## config.mk

```make
export PLATFORM = ihp-sg13g2
export DESIGN_NAME = fetch_stage
export DESIGN_NICKNAME = d
export VERILOG_FILES = /design/src/rtl/fetch_stage.sv
export SDC_FILE = /design/constraint.sdc
export NUM_CORES = 1
export LEC_CHECK = 0
export ABC_AREA = 1
export BUFFER_PORTS_ARGS = -buffer_cell sg13g2_buf_1
export CAP_MARGIN = 5
export CORE_MARGIN = 25
export CORE_UTILIZATION = 48
export CTS_CLUSTER_SIZE = 7
export DETAILED_ROUTE_END_ITERATION = 8
export GPL_TIMING_DRIVEN = 0
export PLACE_DENSITY = 0.76
export RECOVER_POWER = 50
export SETUP_SLACK_MARGIN = 0.3
export SYNTH_ARGS = -nofsm -noshare
export SYNTH_HDL_FRONTEND = slang
export SYNTH_SLANG_ARGS = --single-unit
```

## constraint.sdc

```tcl
create_clock -name clk -period 1.8 [get_ports clk]
set_input_delay 0.18 -clock clk [delete_from_list [all_inputs] [get_ports clk]]
set_output_delay 0.18 -clock clk [all_outputs]
set_load 0.02 [all_outputs]
```

## src/rtl/fetch_stage.sv

```systemverilog
// LC-3 instruction fetch stage: owns the PC, issues single-outstanding imem reads,
// buffers one word across downstream stalls and squashes reads orphaned by a redirect.
module fetch_stage #(
  parameter logic [15:0] RESET_PC = 16'h0000
) (
  input  logic        clk,
  input  logic        reset,
  input  logic        stall_in,
  input  logic        redirect,
  input  logic [15:0] redirect_target,
  output logic        imem_read,
  output logic [15:0] imem_address,
  input  logic        imem_resp,
  input  logic [15:0] imem_rdata,
  output logic        if_id_load,
  output logic [15:0] if_plus2_out,
  output logic [15:0] if_instr_out
);

  localparam logic [1:0] FETCH  = 2'd0;
  localparam logic [1:0] HOLD   = 2'd1;
  localparam logic [1:0] SQUASH = 2'd2;

  logic [1:0]  state_q, state_d;
  logic [15:0] pc_q, pc_d;
  logic [15:0] hold_instr_q, hold_instr_d;
  logic [15:0] redirect_pc_q, redirect_pc_d;

  logic [15:0] pc_plus2;
  logic        read_c;
  logic        load_c;
  logic [15:0] instr_c;

  // Wraps modulo 2^16, so FFFE advances to 0000.
  assign pc_plus2 = pc_q + 16'd2;

  always_comb begin
    state_d       = state_q;
    pc_d          = pc_q;
    hold_instr_d  = hold_instr_q;
    redirect_pc_d = redirect_pc_q;
    read_c        = 1'b0;
    load_c        = 1'b0;
    instr_c       = 16'h0000;

    case (state_q)
      FETCH: begin
        read_c = 1'b1;
        if (redirect) begin
          if (imem_resp) begin
            pc_d = redirect_target;
          end else begin
            // The read in flight must finish at its original address before we move on.
            redirect_pc_d = redirect_target;
            state_d       = SQUASH;
          end
        end else if (imem_resp) begin
          if (!stall_in) begin
            load_c  = 1'b1;
            instr_c = imem_rdata;
            pc_d    = pc_plus2;
          end else begin
            hold_instr_d = imem_rdata;
            state_d      = HOLD;
          end
        end
      end

      HOLD: begin
        if (redirect) begin
          pc_d    = redirect_target;
          state_d = FETCH;
        end else if (!stall_in) begin
          load_c  = 1'b1;
          instr_c = hold_instr_q;
          pc_d    = pc_plus2;
          state_d = FETCH;
        end
      end

      SQUASH: begin
        read_c = 1'b1;
        if (redirect) begin
          redirect_pc_d = redirect_target;
        end
        if (imem_resp) begin
          // The youngest redirect wins, including one arriving with the stale response.
          pc_d    = redirect ? redirect_target : redirect_pc_q;
          state_d = FETCH;
        end
      end

      default: begin
        state_d = FETCH;
      end
    endcase
  end

  always_ff @(posedge clk or posedge reset) begin
    if (reset) begin
      state_q       <= FETCH;
      pc_q          <= RESET_PC;
      hold_instr_q  <= 16'h0000;
      redirect_pc_q <= 16'h0000;
    end else begin
      state_q       <= state_d;
      pc_q          <= pc_d;
      hold_instr_q  <= hold_instr_d;
      redirect_pc_q <= redirect_pc_d;
    end
  end

  // Reset silences every output immediately, independent of the clock.
  assign imem_read    = !reset && read_c;
  assign imem_address = reset ? 16'h0000 : pc_q;
  assign if_id_load   = !reset && load_c;
  assign if_instr_out = if_id_load ? instr_c : 16'h0000;
  assign if_plus2_out = if_id_load ? pc_plus2 : 16'h0000;

  a_no_load_on_redirect: assert property (
    @(posedge clk) disable iff (reset) !(if_id_load && redirect)
  );

endmodule

```

==> run summary, run 1 <==
====================================================================================
Number of max-fanout violations in the final report                                0
Antenna violation net count after detailed routing                                 0
# placed instances                                                               437
Share of Yosys cell area claimed by the top area cell type                    48.07%
Power per cell area                                                     518.2 mW/mm2
Deepest clock path buffer count                                                    2
Maximum fanout encountered on the critical timing path                             4
Final-report hold violation count                                                  0
Area share of xor/xnor cells in the synthesized design                        2.564%
Final estimated routing congestion in global placement                        0.5214
Number of buffers created by CTS                                                   9
Die area                                                                 0.02342 mm2
Worst hold stages                                                                  3
Worst reg2reg startpoint                                                     pc_q[2]
Area added between synthesis and finish                                       40.65%
Worst path arrival time                                                      1720 ps
Worst hold path endpoint                                                redirect_pc_q[0]
Post-layout instance count excluding filler cells                                519
TritonCTS clock tree                                                           built
Clock tree root buffer cell                                             sg13g2_buf_4
YS warnings                                                                        1
Cells taking the most area after synthesis                              sg13g2_dfrbpq_1, sg13g2_mux2_1, sg13g2_nor2_1
Insertion delay of the later-clocked pin in the worst-skew pair               240 ps
Post-synthesis simple-gate area fraction                                      20.76%
Number of buffers inserted for hold repair after clock tree synthesis              0
Via count                                                                       3315
Static leakage power                                                        242.5 nW
Mux share of post-synthesis cell area                                         9.970%
Clock transition at the registers of the reported paths                        50 ps
Final cycle utilization of the critical path                                  105.8%
Leading register cell type out of synthesis                             sg13g2_dfrbpq_1
Class of the most critical setup path                                   flop to output pin
Summed area of non-filler cells in the final layout                     0.007169 mm2
Average wire per standard cell                                              29.65 um
Reg-to-Reg End                                                              pc_q[13]
Post-Synthesis Cells                                                             329
Crit. End Element                                                         output pin
Chip width                                                                  153.0 um
Biggest area consumer among synthesized cells                           sg13g2_dfrbpq_1
Sequential area share after synthesis                                         48.07%
Class of the most critical hold timing path                             input port to flop
R2R depth                                                                         17
Clk_skew                                                                    7.483 ps
Fraction of layout instances using a drive strength above 1                   20.62%
Count of final max-slew check failures                                             0
Initial detailed-routing violation count                                         306
Initial Util                                                                  50.72%
Post-layout nets                                                                 552
Setup repair after global routing missed its margin                              yes
Max-slew headroom                                                             89.67%
Fmax                                                                       525.3 MHz
Worst hold slack                                                            140.7 ps
Outcome                                                                 finished with violations
Number of buffers inserted by port buffering                                      84
Die span in y                                                               153.0 um
Number of synthesized register bits                                               50
Initial antenna violation count                                                    0
Startpoint of the worst hold path                                       redirect_target[0]
Required time at the endpoint of the critical path                           1620 ps
Routed wire length                                                          15.39 mm
Standard cell area after detailed placement                             0.005888 mm2
Final core utilization                                                        71.34%
Via count of the first global-routing pass                                      3013
Netlist cell types                                                                24
Maximum number of pins on one net before global-route repair                       9
Final count of negative-setup-slack endpoints                                      9
Synthesized-area fraction occupied by ao, oa, aoi and oai cells               12.87%
Main combinational cell family by area after synthesis                  simple AND/OR/NAND/NOR gates
Sum of internal, switching and leakage power                                3.715 mW
Average instance area after synthesis                                      15.49 um2
Maximum resistive drop on vdd                                               6.417 mV
Top-level I/O count                                                               87
Synthesized netlist net count                                                    366
Total congestion overflow after global routing                                     0
Final setup slack of the worst path                                        -103.8 ps
Count of TritonRoute iterations in the first routing pass                          4
Global-route wire length before repair                                      21.22 mm
Clock period minus final worst setup slack                                   1904 ps
TAP cells                                                                          0
DP Worst Slack                                                             -154.8 ps
Setup slack of the most critical reg-to-reg path                              -50 ps
Sum of negative setup slack                                                -408.6 ps
HPWL reported at the end of detailed placement                              10.27 mm
Number of remaining DRC errors                                                     0
Crit path launch                                                             pc_q[2]
Number of vias per cell                                                        6.387
Tightest Pin Transition                                                     259.0 ps
Floorplan Core Area                                                      0.01005 mm2
Total number of H-tree levels                                                      3
Max-cap violations                                                                 0
# clock sinks                                                                     50
Cell Area, Synth                                                        0.005097 mm2
Failing checks                                                          setup timing
Global-route usage over all layers                                            8.090%
Setup crit start kind                                                           flop
Number of antenna repair diodes                                                    0
Standard-cell rows                                                                26
====================================================================================
-- Yosys cell counts, types with 2 or more instances --
library cell / instances
sg13g2_nor2_1: 49
sg13g2_a221oi_1: 7
sg13g2_nor3_1: 2
sg13g2_nor2b_1: 8
sg13g2_nand2_1: 45
sg13g2_o21ai_1: 11
sg13g2_nor3_2: 3
sg13g2_inv_1: 30
sg13g2_dfrbpq_1: 50
sg13g2_buf_1: 17
sg13g2_a21oi_1: 14
sg13g2_nand2b_1: 4
sg13g2_nand3_1: 12
sg13g2_a22oi_1: 29
sg13g2_mux2_1: 28
sg13g2_xnor2_1: 8
sg13g2_and2_1: 5
-- per-layer routing --
layer   up-vias  wire length, um  global-route usage [%]
Metal1     1534                -                       -
Metal2     1570             8143                   21.94
Metal3      207             5902                   11.12
Metal4        4             1299                  0.6545
Metal5        -               40                       0
-- layout make-up --
class                      instances  area, um2
timing repair buffer             175       1720
inverter                          31      186.9
buffer                            17      176.0
clock buffer                       9      130.6
multi-input combinational        231       2464
clock inverter                     6      32.66
fill                             433       2879
sequential                        50       2459
-- timing repair --
item | 4_1_cts | 5_1_grt
hold endpoints to repair | 0 | 0
gates resized for setup | 56 | 70
pin swaps | 12 | 25
setup endpoints to repair | 38 | 50
setup buffers | 42 | 25
-- cell families after synthesis --
kind of cell	after synthesis
AO/OA/AOI/OAI	62
flip-flops	50
multiplexers	28
buffers and inverters	48
XOR/XNOR	9
AND/OR/NAND/NOR	132
-- state kept, by name, summed over array words and instances (netlist names) --
name and count:
hold_instr_q 16, pc_q 16, redirect_pc_q 16, state_q 2
-- cells in the final DEF (no fill, tap or decap), types with 5 or more instances in the layout --
| master | synthesis | final |
|---|---|---|
| sg13g2_buf_1 | 17 | 138 |
| sg13g2_dfrbpq_1 | 50 | 45 |
| sg13g2_nand2_1 | 45 | 40 |
| sg13g2_nor2_1 | 49 | 34 |
| sg13g2_inv_1 | 30 | 31 |
| sg13g2_a22oi_1 | 29 | 29 |
| sg13g2_mux2_1 | 28 | 28 |
| sg13g2_buf_2 | 0 | 27 |
| sg13g2_buf_8 | 0 | 25 |
| sg13g2_nor2_2 | 1 | 16 |
| sg13g2_nand3_1 | 12 | 12 |
| sg13g2_a21oi_1 | 14 | 11 |
| sg13g2_o21ai_1 | 11 | 11 |
| sg13g2_buf_4 | 0 | 10 |
| sg13g2_xnor2_1 | 8 | 8 |
| sg13g2_a221oi_1 | 7 | 7 |
| sg13g2_nand2_2 | 1 | 6 |
| sg13g2_and2_1 | 5 | 5 |
| sg13g2_dfrbpq_2 | 0 | 5 |
-- report_power, final --
group	internal (mW)	switching [mW]
Combinational	0.506	0.592
Sequential	1.99	0.159
Clock	0.195	0.268
-- critical path, stage by stage, from the launching register on --
cell and delay (ps):
sg13g2_dfrbpq_2 200, sg13g2_nand2_2 70, sg13g2_nor3_2 120, sg13g2_buf_1 100, sg13g2_buf_1 70, sg13g2_buf_1 60, sg13g2_buf_1 70, sg13g2_buf_1 80
sg13g2_buf_1 60, sg13g2_buf_1 60, sg13g2_buf_2 80, sg13g2_buf_8 70, sg13g2_nand3_1 80, sg13g2_xnor2_1 120, sg13g2_and2_1 130, sg13g2_buf_8 80
-- worst max-delay path by stage --
stage                                   to
after CTS                 if_plus2_out[14]
after detailed placement  if_plus2_out[13]
after floorplan           if_plus2_out[15]
after global placement    if_plus2_out[15]
final                      if_plus2_out[7]
after global routing       if_plus2_out[7]
Power figures use the tool's default switching activity.
==> run 2: changes to the inputs <==
--- a/config.mk
+++ b/config.mk
@@ -13,7 +13,7 @@
 export CTS_CLUSTER_SIZE = 7
 export DETAILED_ROUTE_END_ITERATION = 8
 export GPL_TIMING_DRIVEN = 0
-export PLACE_DENSITY = 0.76
+export PLACE_DENSITY = 0.78
 export RECOVER_POWER = 50
 export SETUP_SLACK_MARGIN = 0.3
 export SYNTH_ARGS = -nofsm -noshare
==> run summary, run 2 (synthesis results as in run 1) <==
==============================================================================
Clock tree root buffer cell                                       sg13g2_buf_4   unchanged
Worst hold stages                                                            3   unchanged
Net switching power                                                  0.9486 mW   was 1.019 mW
Global-route usage over all layers                                      7.805%   was 8.090%
Most common cell after layout, fill and taps aside                sg13g2_buf_1   unchanged
Post-layout nets                                                           522   was 552
Maximum resistive drop on vdd                                         4.006 mV   was 6.417 mV
Die area                                                           0.02342 mm2   unchanged
Number of remaining DRC errors                                               0   unchanged
Internal power                                                        2.623 mW   was 2.696 mW
HPWL reported at the end of detailed placement                        10.28 mm   was 10.27 mm
Insertion delay of the later-clocked pin in the worst-skew pair         240 ps   about the same
Clock transition at the registers of the reported paths                  60 ps   was 50 ps
Final-report hold violation count                                            0   unchanged
Final count of negative-setup-slack endpoints                                0   was 9
Global-route wire length before repair                                20.46 mm   was 21.22 mm
Crit. End Element                                                   output pin   unchanged
Static leakage power                                                  254.9 nW   was 242.5 nW
Setup slack of the most critical reg-to-reg path                        270 ps   was -50 ps
Routed wire length                                                    14.10 mm   was 15.39 mm
Total number of H-tree levels                                                3   unchanged
Total congestion overflow after global routing                               0   unchanged
Switching share of power                                                26.56%   was 27.42%
Maximum fanout encountered on the critical timing path                       3   was 4
Worst hold path endpoint                                          redirect_pc_q[0]   unchanged
Outcome                                                           finished, final reports clean   was finished with violations
Power per cell area                                               523.8 mW/mm2   was 518.2 mW/mm2
Startpoint of the worst hold path                                 redirect_target[0]   unchanged
Max-slew headroom                                                       88.34%   was 89.67%
Fillers                                                                    465   was 433
Count of final max-slew check failures                                       0   unchanged
Count of TritonRoute iterations in the first routing pass                    5   was 4
Fraction of layout instances using a drive strength above 1             18.81%   was 20.62%
Standard-cell rows                                                          26   unchanged
Worst path arrival time                                                1620 ps   was 1720 ps
Maximum number of pins on one net before global-route repair                 9   unchanged
Metal3 Wirelength                                                     5.509 mm   was 5.902 mm
Area added between synthesis and finish                                 33.78%   was 40.65%
Initial antenna violation count                                              0   unchanged
Clock period minus final worst setup slack                             1796 ps   was 1904 ps
Setup repair after global routing missed its margin                        yes   unchanged
Die span in y                                                         153.0 um   unchanged
Fmax                                                                 556.8 MHz   was 525.3 MHz
Wl on Metal2                                                          7.613 mm   was 8.143 mm
Final estimated routing congestion in global placement                  0.5220   was 0.5214
Class of the most critical setup path                             flop to output pin   unchanged
Max-cap violations                                                           0   unchanged
Summed area of non-filler cells in the final layout               0.006819 mm2   was 0.007169 mm2
Number of vias per cell                                                  6.196   was 6.387
Antenna violation net count after detailed routing                           0   unchanged
Floorplan Core Area                                                0.01005 mm2   unchanged
Number of antenna repair diodes                                              0   unchanged
Top-level I/O count                                                         87   unchanged
TAP cells                                                                    0   unchanged
Average wire per standard cell                                        28.83 um   was 29.65 um
Routed length on Metal4                                                 929 um   was 1.299 mm
Worst hold slack                                                      134.0 ps   was 140.7 ps
# clock sinks                                                               50   unchanged
Reg-to-Reg End                                                        pc_q[14]   was pc_q[13]
TritonCTS clock tree                                                     built   unchanged
Number of buffers inserted by port buffering                                84   unchanged
Via count of the first global-routing pass                                2855   was 3013
Clock network power share                                                12.7%   was 12.5%
Number of buffers created by CTS                                             9   unchanged
Highest-count cells in the layout ignoring fill and taps          sg13g2_buf_1, sg13g2_dfrbpq_1, sg13g2_nand2_1   unchanged
Largest registers ranked by flip-flop count                       hold_instr_q x16, pc_q x16, redirect_pc_q x16   unchanged
Number of max-fanout violations in the final report                          0   unchanged
Clk_skew                                                              10.66 ps   was 7.483 ps
Standard cell area after detailed placement                       0.005895 mm2   was 0.005888 mm2
R2R depth                                                                   13   was 17
Sum of internal, switching and leakage power                          3.571 mW   was 3.715 mW
Required time at the endpoint of the critical path                     1620 ps   about the same
Setup crit start kind                                                     flop   unchanged
Via count                                                                 3030   was 3315
Worst reg2reg startpoint                                               pc_q[2]   unchanged
Combinational power share                                                27.1%   was 29.5%
Final cycle utilization of the critical path                            99.77%   was 105.8%
Class of the most critical hold timing path                       input port to flop   unchanged
Initial Util                                                            50.72%   unchanged
Deepest clock path buffer count                                              2   unchanged
Share of power burned in registers                                       60.1%   was 58.0%
Initial detailed-routing violation count                                   296   was 306
Chip width                                                            153.0 um   unchanged
Tightest Pin Transition                                               292.5 ps   was 259.0 ps
==============================================================================
-- run 2: cell types whose count changed in the layout (fill, tap and decap cells not counted), sizes merged --
| cell | previous run | this run |
|---|---|---|
| buf | 201 | 171 |
-- run 2: what timing repair did --
action	4_1_cts	5_1_grt
pin swaps	12	19
endpoints found under the setup margin	41	43
hold buffers	0	0
setup buffers	21	15
resized for setup	45	59
-- run 2: area by class of cell --
type                    count  area, um2  area share [%]
multi-input cells         231       2457           36.03
flip-flops and latches     50       2455           36.00
repair buffers            145       1363           19.98
plain buffers              17      197.8           2.900
inverters                  31      183.3           2.688
clock buffers               9      130.6           1.916
clock inverters             6      32.66          0.4790
-- run 2: power groups by stage --
stage / logic (mW) / registers, mW / clock network [mW]
CTS: 0.890 / 2.14 / 0.449
global route: 1.07 / 2.17 / 0.499
detailed placement: 0.819 / 2.16 / 0
finish: 0.969 / 2.15 / 0.454
floorplan: 0.598 / 2.11 / 0
global placement: 0.773 / 2.14 / 0
-- run 2: metrics by stage --
step | std cells | setup slack (ps) | setup TNS (ps) | util [%]
finish | 489 | 4.050 | 0 | 67.86
global route | 489 | -126.5 | -274.2 | 67.86
floorplan | 329 | 274.6 | 0 | -
CTS | 474 | -9.495 | -12.69 | 63.89
global placement | 413 | -79.42 | -783.5 | 56.86
detailed placement | 438 | -161.6 | -772.4 | 58.67
-- run 2: worst max path at each step --
| stage | slack (ps) | to | start |
|---|---|---|---|
| 3_5_place_dp | -160 | if_plus2_out[15] | pc_q[1] |
| 4_1_cts | -9 | if_plus2_out[15] | pc_q[1] |
| 6_report | 4 | if_plus2_out[15] | pc_q[2] |
| 3_3_place_gp | -80 | if_plus2_out[15] | pc_q[1] |
| 2_1_floorplan | 270 | if_plus2_out[15] | pc_q[1] |
| 5_1_grt | -130 | if_plus2_out[15] | pc_q[1] |
-- run 2: routing by layer --
layer   part of all wire [%]  vias to the layer above  GRT usage, %
Metal1                     -                     1475             -
Metal2                    54                     1388         21.66
Metal3                    39                      160         10.84
Metal4                   6.6                        7             0
Metal5                  0.31                        -             0
-- run 2: worst max-delay path, cell delays in order (launching register included) --
cell and delay, ps:
sg13g2_dfrbpq_2 200, sg13g2_nand2_2 50, sg13g2_nor3_2 120, sg13g2_nand4_1 170, sg13g2_nor3_2 130, sg13g2_nand3_1 110
sg13g2_buf_4 110, sg13g2_nor3_2 90, sg13g2_buf_1 100, sg13g2_nand2_1 50, sg13g2_nand2_1 80, sg13g2_a21oi_2 80
sg13g2_buf_8 90
==> run 3: changes to the inputs <==
--- a/config.mk
+++ b/config.mk
@@ -6,7 +6,7 @@
 export NUM_CORES = 1
 export LEC_CHECK = 0
 export ABC_AREA = 1
-export BUFFER_PORTS_ARGS = -buffer_cell sg13g2_buf_1
+export BUFFER_PORTS_ARGS = -buffer_cell sg13g2_buf_4
 export CAP_MARGIN = 5
 export CORE_MARGIN = 25
 export CORE_UTILIZATION = 48
==> run summary, run 3 (synthesis results as in run 1) <==
====================================================================================
Outcome                                                                 finished with violations   was finished, final reports clean
Failing checks                                                          setup timing
Highest-count cells in the layout ignoring fill and taps                sg13g2_buf_4, sg13g2_buf_1, sg13g2_dfrbpq_1   was sg13g2_buf_1, sg13g2_dfrbpq_1, sg13g2_nand2_1
Crit. End Element                                                         output pin   unchanged
Class of the most critical setup path                                   flop to output pin   unchanged
Die area                                                                 0.02342 mm2   unchanged
Final estimated routing congestion in global placement                        0.5196   was 0.5220
Tightest Pin Transition                                                     286.1 ps   was 292.5 ps
Global-route usage over all layers                                            7.990%   was 7.805%
Routed wire length                                                          14.09 mm   was 14.10 mm
Switching share of power                                                      26.01%   was 26.56%
Startpoint of the worst hold path                                       redirect_target[7]   was redirect_target[0]
Clk_skew                                                                    5.643 ps   was 10.66 ps
Number of vias per cell                                                        6.090   was 6.196
Final count of negative-setup-slack endpoints                                      5   was 0
Via count of the first global-routing pass                                      3041   was 2855
Total number of H-tree levels                                                      3   unchanged
Summed area of non-filler cells in the final layout                     0.007310 mm2   was 0.006819 mm2
Number of buffers created by CTS                                                   9   unchanged
Fraction of layout instances using a drive strength above 1                   28.06%   was 18.81%
Setup repair after global routing missed its margin                              yes   unchanged
Die span in y                                                               153.0 um   unchanged
Clock network power share                                                      12.4%   was 12.7%
Share of power burned in registers                                             59.0%   was 60.1%
HPWL reported at the end of detailed placement                              10.42 mm   was 10.28 mm
Combinational power share                                                      28.6%   was 27.1%
Final setup slack of the worst path                                        -51.17 ps   was 4.050 ps
Max-cap violations                                                                 0   unchanged
Standard cell area after detailed placement                             0.006512 mm2   was 0.005895 mm2
Via count                                                                       3039   was 3030
Number of remaining DRC errors                                                     0   unchanged
Initial detailed-routing violation count                                         266   was 296
Setup slack of the most critical reg-to-reg path                              -30 ps   was 270 ps
Worst hold slack                                                            142.3 ps   was 134.0 ps
Number of buffers inserted by port buffering                                      84   unchanged
Class of the most critical hold timing path                             input port to flop   unchanged
TAP cells                                                                          0   unchanged
Chip width                                                                  153.0 um   unchanged
Global-route wire length before repair                                      21.10 mm   was 20.46 mm
Maximum fanout encountered on the critical timing path                             3   unchanged
Final-report hold violation count                                                  0   unchanged
Maximum resistive drop on vdd                                               5.992 mV   was 4.006 mV
Final cycle utilization of the critical path                                  102.8%   was 99.77%
Worst path arrival time                                                      1670 ps   was 1620 ps
Fillers                                                                          453   was 465
Static leakage power                                                        232.7 nW   was 254.9 nW
Reg-to-Reg End                                                              pc_q[13]   was pc_q[14]
Net switching power                                                        0.9437 mW   was 0.9486 mW
Count of final max-slew check failures                                             0   unchanged
Floorplan Core Area                                                      0.01005 mm2   unchanged
Largest registers ranked by flip-flop count                             hold_instr_q x16, pc_q x16, redirect_pc_q x16   unchanged
Antenna violation net count after detailed routing                                 0   unchanged
Setup crit start kind                                                           flop   unchanged
Clock period minus final worst setup slack                                   1851 ps   was 1796 ps
Count of TritonRoute iterations in the first routing pass                          4   was 5
Fmax                                                                       540.2 MHz   was 556.8 MHz
Initial Util                                                                  50.72%   unchanged
Maximum number of pins on one net before global-route repair                       9   unchanged
Insertion delay of the later-clocked pin in the worst-skew pair               230 ps   was 240 ps
Deepest clock path buffer count                                                    2   unchanged
Standard-cell rows                                                                26   unchanged
Number of max-fanout violations in the final report                                0   unchanged
Worst reg2reg startpoint                                                     pc_q[2]   unchanged
R2R depth                                                                         17   was 13
Total congestion overflow after global routing                                     0   unchanged
Area added between synthesis and finish                                       43.43%   was 33.78%
Crit path launch                                                             pc_q[2]   unchanged
Most common cell after layout, fill and taps aside                      sg13g2_buf_4   was sg13g2_buf_1
# clock sinks                                                                     50   unchanged
Internal power                                                              2.684 mW   was 2.623 mW
Initial antenna violation count                                                    0   unchanged
Average wire per standard cell                                              28.24 um   was 28.83 um
TritonCTS clock tree                                                           built   unchanged
Power per cell area                                                     496.3 mW/mm2   was 523.8 mW/mm2
Number of antenna repair diodes                                                    0   unchanged
Clock transition at the registers of the reported paths                        50 ps   was 60 ps
Number of buffers inserted for hold repair after clock tree synthesis              0   unchanged
Max-slew headroom                                                             88.59%   was 88.34%
Crit path capture                                                       if_plus2_out[13]   was if_plus2_out[15]
Top-level I/O count                                                               87   unchanged
Post-layout nets                                                                 532   was 522
Required time at the endpoint of the critical path                           1620 ps   about the same
Clock tree root buffer cell                                             sg13g2_buf_4   unchanged
====================================================================================
[run 3: changes by cell type in the layout (fill, tap and decap cells not counted), moves of 2 or more]
cell | previous run | this run
sg13g2_buf_2 | 23 | 9
sg13g2_buf_4 | 12 | 82
sg13g2_inv_2 | 5 | 3
sg13g2_inv_1 | 31 | 33
sg13g2_buf_1 | 119 | 76
sg13g2_buf_8 | 15 | 12
[run 3: how the worst min path moves through the flow]
stage	endpoint	cells after the start	slack [ps]
2_1_floorplan	redirect_pc_q[0]	2	270
3_3_place_gp	redirect_pc_q[0]	2	280
3_5_place_dp	redirect_pc_q[0]	2	290
4_1_cts	hold_instr_q[11]	2	130
5_1_grt	redirect_pc_q[7]	2	110
6_report	redirect_pc_q[7]	2	140
[run 3: metrics by stage]
step / power [mW] / utilization [%] / setup WS (ps) / TNS [ps] / std cells
2_1_floorplan: 2.712 / - / 274.6 / 0 / 329
3_3_place_gp: 3.005 / 62.93 / -83.04 / -1038 / 413
3_5_place_dp: 3.063 / 64.81 / -177.8 / -970.7 / 439
4_1_cts: 3.578 / 69.90 / -22.30 / -39.27 / 483
5_1_grt: 3.800 / 72.75 / -170.1 / -945.5 / 499
6_report: 3.628 / 72.75 / -51.17 / -120.0 / 499
[run 3: layer usage]
layer | wire (um) | share of wire [%] | global-route usage (%)
Metal4 | 811 | 5.8 | 0.1347
Metal3 | 5553 | 39 | 11.22
Metal2 | 7708 | 55 | 21.87
Metal5 | 20 | 0.14 | 0
[run 3: area by class of cell]
class	count	area, um2	share of cell area (%)
multi-input cells	231	2448	33.48
clock inverters	6	32.66	0.4468
clock buffers	9	130.6	1.787
inverters	31	179.6	2.457
plain buffers	17	176.0	2.408
flip-flops and latches	50	2453	33.56
repair buffers	155	1891	25.86
[run 3: power by group through the flow]
stage / Combinational, mW / Clock (mW) / Sequential (mW)
finish: 1.04 / 0.449 / 2.14
global placement: 0.864 / 0 / 2.14
detailed placement: 0.906 / 0 / 2.16
CTS: 0.984 / 0.455 / 2.14
floorplan: 0.598 / 0 / 2.11
global route: 1.14 / 0.493 / 2.17
[run 3: worst max-delay path, cell delays in order (launching register included)]
cell	delay (ps)
sg13g2_dfrbpq_2	200
sg13g2_nand2_2	60
sg13g2_nor3_2	130
sg13g2_nand4_1	110
sg13g2_buf_2	110
sg13g2_nor3_2	100
sg13g2_nand3_1	110
sg13g2_buf_4	110
sg13g2_buf_2	100
sg13g2_nor2_2	60
sg13g2_xnor2_1	120
sg13g2_nor2_1	100
sg13g2_buf_4	130
[run 3: what timing repair did]
item,CTS,global route
setup endpoints to repair,38,48
setup buffers,29,16
pin swaps,10,12
gates resized for setup,35,43
